File: config.mk
export PLATFORM = ihp-sg13g2
export DESIGN_NAME = bus_arbiter_flat
export DESIGN_NICKNAME = d
export VERILOG_FILES = /design/src/rtl/bus_arbiter_if.sv /design/src/rtl/bus_arbiter.sv /design/src/flat_wrapper.sv
export SDC_FILE = /design/constraint.sdc
export NUM_CORES = 1
export LEC_CHECK = 0
export ABC_AREA = 1
export BUFFER_PORTS_ARGS = -buffer_cell sg13g2_buf_2
export CAP_MARGIN = 20
export CORE_AREA = 17 17 80 83
export CTS_BUF_LIST = sg13g2_buf_16
export DETAILED_ROUTE_END_ITERATION = 8
export DIE_AREA = 0 0 97 100
export GPL_ROUTABILITY_DRIVEN = 0
export PLACE_DENSITY = 0.39
export SYNTH_ARGS = -nofsm -noshare
export SYNTH_HDL_FRONTEND = slang
export SYNTH_SLANG_ARGS = --single-unit
File: constraint.sdc
create_clock -name i_clk -period 2.6 [get_ports i_clk]
set_clock_uncertainty 0.2 [all_clocks]
set_input_delay 0.26 -clock i_clk [delete_from_list [all_inputs] [get_ports i_clk]]
set_output_delay 0.26 -clock i_clk [all_outputs]
set_load 0.01 [all_outputs]
File: src/rtl/bus_arbiter_if.sv
// Signal bundle between the two-core bus arbiter and its requesters.
// Stats counters exist only when BUS_ARB_STATS_EN is defined.
interface bus_arbiter_if;
  logic       req_core1;
  logic       req_core2;
  logic       l2_busy;
  logic       grant_core1;
  logic       grant_core2;
  logic [1:0] owner_id;
  logic       bus_idle;
  logic       preempt;
`ifdef BUS_ARB_STATS_EN
  logic [31:0] grant_cnt1;
  logic [31:0] grant_cnt2;
  logic [15:0] preempt_cnt;

  modport master (
    input  req_core1, req_core2, l2_busy,
    output grant_core1, grant_core2, owner_id, bus_idle, preempt,
    output grant_cnt1, grant_cnt2, preempt_cnt
  );

  modport slave (
    output req_core1, req_core2, l2_busy,
    input  grant_core1, grant_core2, owner_id, bus_idle, preempt,
    input  grant_cnt1, grant_cnt2, preempt_cnt
  );
`else
  modport master (
    input  req_core1, req_core2, l2_busy,
    output grant_core1, grant_core2, owner_id, bus_idle, preempt
  );

  modport slave (
    output req_core1, req_core2, l2_busy,
    input  grant_core1, grant_core2, owner_id, bus_idle, preempt
  );
`endif
endinterface

File: src/rtl/bus_arbiter.sv
// Round-robin two-core snoop/L2 bus arbiter with hold-limit preemption and a dead turnaround cycle.
// Optional grant/preempt statistics counters are enabled by defining BUS_ARB_STATS_EN.
module bus_arbiter #(
  parameter int unsigned MAX_HOLD = 16,
  parameter int unsigned CNT_W    = 5
) (
  input  logic          i_clk,
  input  logic          i_reset,
  bus_arbiter_if.master bus
);

  typedef enum logic [1:0] {StIdle, StOwn1, StOwn2, StTurn} state_e;

  localparam logic [CNT_W-1:0] MaxHold = CNT_W'(MAX_HOLD);
  localparam logic [CNT_W-1:0] CntOne  = CNT_W'(1);

  state_e           r_state, w_state_d;
  logic [CNT_W-1:0] r_cnt, w_cnt_d;
  logic             r_rr, w_rr_d;
  logic             r_preempt, w_preempt_d;

  always_ff @(posedge i_clk or negedge i_reset) begin
    if (!i_reset) begin
      r_state   <= StIdle;
      r_cnt     <= '0;
      r_rr      <= 1'b0;
      r_preempt <= 1'b0;
    end else begin
      r_state   <= w_state_d;
      r_cnt     <= w_cnt_d;
      r_rr      <= w_rr_d;
      r_preempt <= w_preempt_d;
    end
  end

  always_comb begin
    w_state_d   = r_state;
    w_cnt_d     = r_cnt;
    w_rr_d      = r_rr;
    w_preempt_d = 1'b0;
    unique case (r_state)
      StIdle: begin
        // r_rr = 0 favours core1 on a tie, r_rr = 1 favours core2
        if (!bus.l2_busy) begin
          if (bus.req_core1 && (!bus.req_core2 || !r_rr)) begin
            w_state_d = StOwn1;
            w_cnt_d   = CntOne;
            w_rr_d    = 1'b1;
          end else if (bus.req_core2) begin
            w_state_d = StOwn2;
            w_cnt_d   = CntOne;
            w_rr_d    = 1'b0;
          end
        end
      end
      StOwn1: begin
        if (r_cnt != MaxHold) w_cnt_d = r_cnt + CntOne;
        if (!bus.l2_busy) begin
          if (!bus.req_core1) begin
            w_state_d = StTurn;
          end else if ((r_cnt == MaxHold) && bus.req_core2) begin
            w_state_d   = StTurn;
            w_preempt_d = 1'b1;
          end
        end
      end
      StOwn2: begin
        if (r_cnt != MaxHold) w_cnt_d = r_cnt + CntOne;
        if (!bus.l2_busy) begin
          if (!bus.req_core2) begin
            w_state_d = StTurn;
          end else if ((r_cnt == MaxHold) && bus.req_core1) begin
            w_state_d   = StTurn;
            w_preempt_d = 1'b1;
          end
        end
      end
      StTurn: begin
        w_state_d = StIdle;
        w_cnt_d   = '0;
      end
      default: begin
        w_state_d = StIdle;
        w_cnt_d   = '0;
      end
    endcase
  end

  // All outputs are pure decodes of flops, so reset clears them without waiting for a clock.
  assign bus.grant_core1 = (r_state == StOwn1);
  assign bus.grant_core2 = (r_state == StOwn2);
  assign bus.owner_id    = {bus.grant_core2, bus.grant_core1};
  assign bus.bus_idle    = (r_state == StIdle);
  assign bus.preempt     = r_preempt;

`ifdef BUS_ARB_STATS_EN
  logic [31:0] r_grant_cnt1;
  logic [31:0] r_grant_cnt2;
  logic [15:0] r_preempt_cnt;
  logic        w_own1_entry;
  logic        w_own2_entry;

  assign w_own1_entry = (r_state == StIdle) && (w_state_d == StOwn1);
  assign w_own2_entry = (r_state == StIdle) && (w_state_d == StOwn2);

  always_ff @(posedge i_clk or negedge i_reset) begin
    if (!i_reset) begin
      r_grant_cnt1  <= '0;
      r_grant_cnt2  <= '0;
      r_preempt_cnt <= '0;
    end else begin
      if (w_own1_entry) r_grant_cnt1 <= r_grant_cnt1 + 32'd1;
      if (w_own2_entry) r_grant_cnt2 <= r_grant_cnt2 + 32'd1;
      if (w_preempt_d)  r_preempt_cnt <= r_preempt_cnt + 16'd1;
    end
  end

  assign bus.grant_cnt1  = r_grant_cnt1;
  assign bus.grant_cnt2  = r_grant_cnt2;
  assign bus.preempt_cnt = r_preempt_cnt;
`endif

endmodule

File: src/flat_wrapper.sv
// flat-port wrapper written by rule: the top's interface ports become plain ports
module bus_arbiter_flat 
#(
  parameter int unsigned MAX_HOLD = 16,
  parameter int unsigned CNT_W    = 5
)
  (i_clk, i_reset, bus_req_core1, bus_req_core2, bus_l2_busy, bus_grant_core1, bus_grant_core2, bus_owner_id, bus_bus_idle, bus_preempt);
  bus_arbiter_if bus_i ();
  input  logic i_clk;
  input  logic i_reset;
  input wire logic [$bits(bus_i.req_core1)-1:0] bus_req_core1;
  input wire logic [$bits(bus_i.req_core2)-1:0] bus_req_core2;
  input wire logic [$bits(bus_i.l2_busy)-1:0] bus_l2_busy;
  output wire logic [$bits(bus_i.grant_core1)-1:0] bus_grant_core1;
  output wire logic [$bits(bus_i.grant_core2)-1:0] bus_grant_core2;
  output wire logic [$bits(bus_i.owner_id)-1:0] bus_owner_id;
  output wire logic [$bits(bus_i.bus_idle)-1:0] bus_bus_idle;
  output wire logic [$bits(bus_i.preempt)-1:0] bus_preempt;
  assign bus_i.req_core1 = bus_req_core1;
  assign bus_i.req_core2 = bus_req_core2;
  assign bus_i.l2_busy = bus_l2_busy;
  assign bus_grant_core1 = bus_i.grant_core1;
  assign bus_grant_core2 = bus_i.grant_core2;
  assign bus_owner_id = bus_i.owner_id;
  assign bus_bus_idle = bus_i.bus_idle;
  assign bus_preempt = bus_i.preempt;
  bus_arbiter #(.MAX_HOLD(MAX_HOLD), .CNT_W(CNT_W)) u_core (.i_clk(i_clk), .i_reset(i_reset), .bus(bus_i));
endmodule
==> qor.csv, run 1 <==
metric,value,unit
status,finished clean,
clock power share,29.3,%
Worst Setup Start Kind,register,
top-area cell type share of the netlist area,44.3,%
synth-to-layout area growth,22.6,%
worst-path fanout max,7,
#FFs+latches synth,9,
Worst-path clk slew,20,ps
cts repair resizes,0,
worst skew pair latency,120,ps
Core Area,0.00377,mm²
HP Class,in2async,
Root Driver,buf_16,
worst reg2reg endpoint,u_core.r_cnt[3],
Die Height,100,µm
drc violations,0,
I/O pin count,11,
cts hold-fix bufs,0,
reg2reg path depth,7,
vias in the first global route,533,
# setup viols final,0,
maximum clock rate,831,MHz
combinational power share,31.5,%
first-pass GRT wire length,2980,µm
DP HPWL,1380,µm
Synth cell types,21,
R2R setup slack,1400,ps
cell row count,16,
CTS buffer count,3,
final slew viol count,0,
most common cell in the synthesized netlist,nand2_1,
Leak,164,nW
Synth Instances,74,
Worst Setup Path Type,reg2reg,
Initial DRT Pass Iterations,4,
Slew @ Worst Pin,248,ps
Synthesis Warnings,1,
Vias per Instance,5.76,
post-CTS setup repair buffer count,0,
I/O Buffers,10,
n_taps,0,
DR iter-0 viols,28,
via count,501,
max_cap viols,0,
sw frac,29.4,%
Fin. Hold Viols,0,
Max VDD drop,8.22,mV
CP arrival,1000,ps
die outline width,97,µm
maximum clock path buffer count,2,
crit path capture type,register,
top cell type by total area after synthesis,dfrbpq_1,
Seq. cell area,441,µm²
largest cells by area after synthesis,"dfrbpq_1 44%, nand2_1 12%, nand3_1 6.4%, a21oi_1 5.5%, inv_1 4.4%",
CTS H-tree depth,1,
initial antenna violation count,0,
routed len/inst,20.8,µm
"Remaining Overflow, GRT",0,
fin nets,93,
initial core utilization,26.3,%
n_diodes,0,
pin count of the biggest net entering global routing,9,
syn nets,79,
Cell Int Power,523,µW
Multi-input gate area,477,µm²
Slew headroom,90.1,%
CTS tree,done,
share of cells above drive strength 1,23.0,%
global-route usage over all layers,3.02,%
R2R Path Start,u_core.r_state[0],
Post-synth top cells,"17 x nand2_1, 9 x dfrbpq_1, 8 x inv_1",
hold slack final,99.1,ps
"Seq/Total Area, Yosys",44.3,%
NetSw,218,µW
Detailed Route WL,1810,µm
Post-synth top flop,dfrbpq_1,
sequential power share,39.1,%
max-fanout violation count,0,
Die ar.,0.00970,mm²
FILL cells,260,
minimum clock period,1200,ps
final period utilization,46.3,%
setup TNS,0,ps
Power Density,608,mW/mm²
RSZ-0062 raised after global routing,false,
ANT nets after route,0,
clk sinks,9,
post-synthesis cell area,994,µm²
post-synthesis average cell area,13.4,µm²
Worst EP required,2400,ps
## cells by family after synthesis
family,share of synthesized area (%)
AO/OA/AOI/OAI,10.9
XOR/XNOR,2.92
buffers and inverters,7.66
flip-flops,44.3
AND/OR/NAND/NOR,34.1
## state kept, by name (all words and copies together) (netlist names)
register and flops:
u_core.r_rr 1, u_core.r_cnt 5, u_core.bus.preempt 1, u_core.r_state 2
## routing by layer
layer,vias up,routed length (µm),GRT usage [%]
Metal1,270,-,-
Metal2,221,941,7.88
Metal3,10,822,4.67
Metal4,0,42,0
Metal5,-,0,0
## worst max-delay path by stage
| stage | slack [ps] | to | depth (start not counted) | start |
|---|---|---|---|---|
| 3_5_place_dp | 1400 | u_core.r_cnt[4] | 7 | u_core.r_state[0] |
| 5_1_grt | 1270 | u_core.r_cnt[4] | 7 | u_core.r_state[0] |
| 3_3_place_gp | 1400 | u_core.r_cnt[4] | 9 | bus_req_core1 |
| 2_1_floorplan | 1530 | u_core.r_cnt[3] | 6 | u_core.r_state[0] |
| 4_1_cts | 1400 | u_core.r_cnt[4] | 7 | u_core.r_state[0] |
| 6_report | 1400 | u_core.r_cnt[3] | 7 | u_core.r_state[0] |
## worst max-delay path, stage by stage (launching register included)
cell and delay (ps):
dfrbpq_1 250, xnor2_1 240, inv_2 80, nand3_1 60, nand2_2 110, inv_4 50
nand2_2 50, a21oi_2 60
## cell usage in the layout, fill, tap and decap left out, types with 2 or more instances in the layout
| cell type | n |
|---|---|
| inv_1 | 9 |
| o21ai_1 | 3 |
| nand3_1 | 7 |
| nor3_1 | 2 |
| nand2_1 | 17 |
| nand2_2 | 2 |
| xnor2_1 | 2 |
| nor2b_1 | 2 |
| nor2_1 | 5 |
| dfrbpq_1 | 9 |
| a21oi_1 | 6 |
| buf_2 | 10 |
| buf_16 | 3 |
## power by group through the flow
stage	logic (mW)	clock network [mW]	registers (mW)
global placement	0.240	0	0.292
floorplan	0.175	0	0.284
finish	0.234	0.217	0.290
global route	0.263	0.228	0.297
detailed placement	0.233	0	0.293
CTS	0.236	0.222	0.291
## stage by stage
stage	power (mW)	worst slack [ps]	utilization [%]	cells	area [µm²]
final	0.741	1400	32.3	87	1220
after detailed placement	0.526	1400	28.6	83	1080
after global placement	0.531	1400	28.6	83	1080
after global routing	0.788	1270	32.3	87	1220
after floorplan	0.459	1530	-	74	994
after CTS	0.748	1400	32.3	87	1220
## cell type report
class,instances,share of cell area (%)
clock inverter,1,0.446
sequential,9,36.2
timing repair buffer,11,8.04
clock buffer,3,11.2
multi-input combinational,53,39.1
inverter,10,5.06
Note: power is estimated with default switching activity, not from simulation.
==> run 2: changes to the inputs <==
Clock period 2.6 ns to 1.2 ns, I/O delays scaled along.
==> run 2 against run 1 <==
  * Clock-buffer cell count unchanged
  * Core utilization increased by 2.2 points
  * Non-clock buffer count increased by 9
  * Routed wire length increased by 5.1%
  * Combinational power increased to 2.5 times the previous value
  * Sequential share of layout area decreased by 2.1 points
  * Total power increased by 120%
  * Cell count increased by 10%
  * Final area increased by 6.7%
  * Global-route usage about the same
  * Critical path type unchanged
  * Critical endpoint is now u_core.r_state[0]
==> qor.csv, run 2 (same netlist as run 1, synthesis figures left out) <==
metric,value,unit
status,finished clean,
CP max stage delay,180,ps
DP Area,0.00112,mm²
Die ar.,0.00970,mm²
Worst path slowest cell,dfrbpq_2,
Worst-path clk slew,20,ps
I/O Buffers,10,
final period utilization,93.6,%
DP HPWL,1550,µm
n_diodes,0,
Finished Cell Area,0.00130,mm²
final slew viol count,0,
initial antenna violation count,0,
max_cap viols,0,
biggest registers after layout,"u_core.r_cnt: 5 flops, u_core.r_state: 2 flops",
drc violations,0,
most flop-heavy register,u_core.r_cnt,
share of cells above drive strength 1,27.1,%
crit path capture type,register,
Worst Setup Path Type,reg2reg,
Initial DRT Pass Iterations,4,
worst setup margin,76.2,ps
placed cell count,89,
vias in the first global route,549,
CTS tree,done,
Post-Layout Cell Count,96,
worst-path fanout max,3,
sw frac,29.1,%
clk sinks,9,
pin count of the biggest net entering global routing,7,
Bufs and invs on worst path,2,
CP arrival,920,ps
clock power share,28.0,%
first-pass GRT wire length,3020,µm
NetSw,484,µW
Die Height,100,µm
maximum clock rate,890,MHz
sequential power share,36.4,%
FILL cells,258,
fin nets,102,
die outline width,97,µm
via count,522,
Worst Setup Start Kind,register,
Slew headroom,92.2,%
number of flip-flops under the largest register name,5,
HP Class,in2reg,
ANT nets after route,0,
Multi-input gate area,486,µm²
Fin. Hold Viols,0,
Cell Int Power,1.18,mW
Detailed Route WL,1900,µm
Worst EP required,1000,ps
"Remaining Overflow, GRT",0,
Crit path max-delay family,simple AND/OR/NAND/NOR gates,
Vias per Instance,5.44,
synth-to-layout area growth,30.8,%
initial core utilization,26.3,%
Total Power,1.66,mW
Slew @ Worst Pin,196,ps
max-fanout violation count,0,
Max VDD drop,3.33,mV
routed len/inst,19.8,µm
worst skew pair latency,120,ps
most frequent cells in the layout,"17 x nand2_1, 13 x buf_2, 9 x inv_1",
n_taps,0,
maximum clock path buffer count,2,
share of the core filled with cells,34.5,%
DR iter-0 viols,23,
I/O pin count,11,
setup TNS,0,ps
minimum clock period,1120,ps
Power Density,1280,mW/mm²
Root Driver,buf_16,
Place WS,70.4,ps
CTS buffer count,3,
Leak,161,nW
CP most frequent cell,nand3_1,
CTS H-tree depth,1,
Core Area,0.00377,mm²
CP Cell Sequence,inv_1 -> nor3_2 -> nand3_1 -> buf_2 -> a21oi_2 -> nand3_1 -> nand2_1,
global-route usage over all layers,2.98,%
combinational power share,35.5,%
hold slack final,22.6,ps
Seq. cell area,443,µm²
# setup viols final,0,
"most common cell after layout, fill and taps aside",nand2_1,
cell row count,16,
==> run 2: changes by cell type in the layout (fill, tap and decap cells not counted), sizes merged <==
cell  change
buf       +9
==> run 2: routing by layer <==
metal	wire, µm	global-route usage [%]	vias up	part of all wire, %
Metal1	-	-	286	-
Metal2	965	7.46	229	51
Metal3	901	4.82	7	47
Metal4	32	0	0	1.7
Metal5	0	0	-	0
==> run 2: repair_timing <==
action / CTS / global route
hold buffers: 0 / 0
endpoints found under the setup margin: 0 / 6
setup buffers: 0 / 3
resized for setup: 0 / 5
==> run 2: area by class of cell <==
type	count	share of cell area, %
multi-input cells	53	37.4
flip-flops and latches	9	34.0
repair buffers	20	13.0
clock buffers	3	10.5
inverters	10	4.74
clock inverters	1	0.418
==> run 2: power groups by stage <==
stage | clock network, mW | registers [mW] | logic, mW
6_report | 0.467 | 0.606 | 0.592
5_1_grt | 0.485 | 0.614 | 0.678
4_1_cts | 0.474 | 0.608 | 0.576
3_5_place_dp | 0 | 0.610 | 0.576
3_3_place_gp | 0 | 0.610 | 0.584
2_1_floorplan | 0 | 0.616 | 0.378
==> run 2: tightest hold or removal path: cells and delay by family <==
family                 cells  cell delay, ps
and+or+nand+nor            1              60
buffers and inverters      2             130
==> run 2: final timing paths <==
| path | cells past startpoint | slack (ps) | startpoint | end |
|---|---|---|---|---|
| hold reg to reg | 2 | 90 | u_core.r_rr | u_core.r_rr |
| hold / removal | 3 | 20 | bus_req_core1 | u_core.bus.preempt |
| setup reg to reg | 7 | 80 | u_core.r_cnt[4] | u_core.r_state[0] |
| min in group asynchronous | 1 | 40 | i_reset | u_core.r_rr |
| setup / recovery | 7 | 80 | u_core.r_cnt[4] | u_core.r_state[0] |
| max in group asynchronous | 2 | 570 | i_reset | u_core.r_cnt[0] |
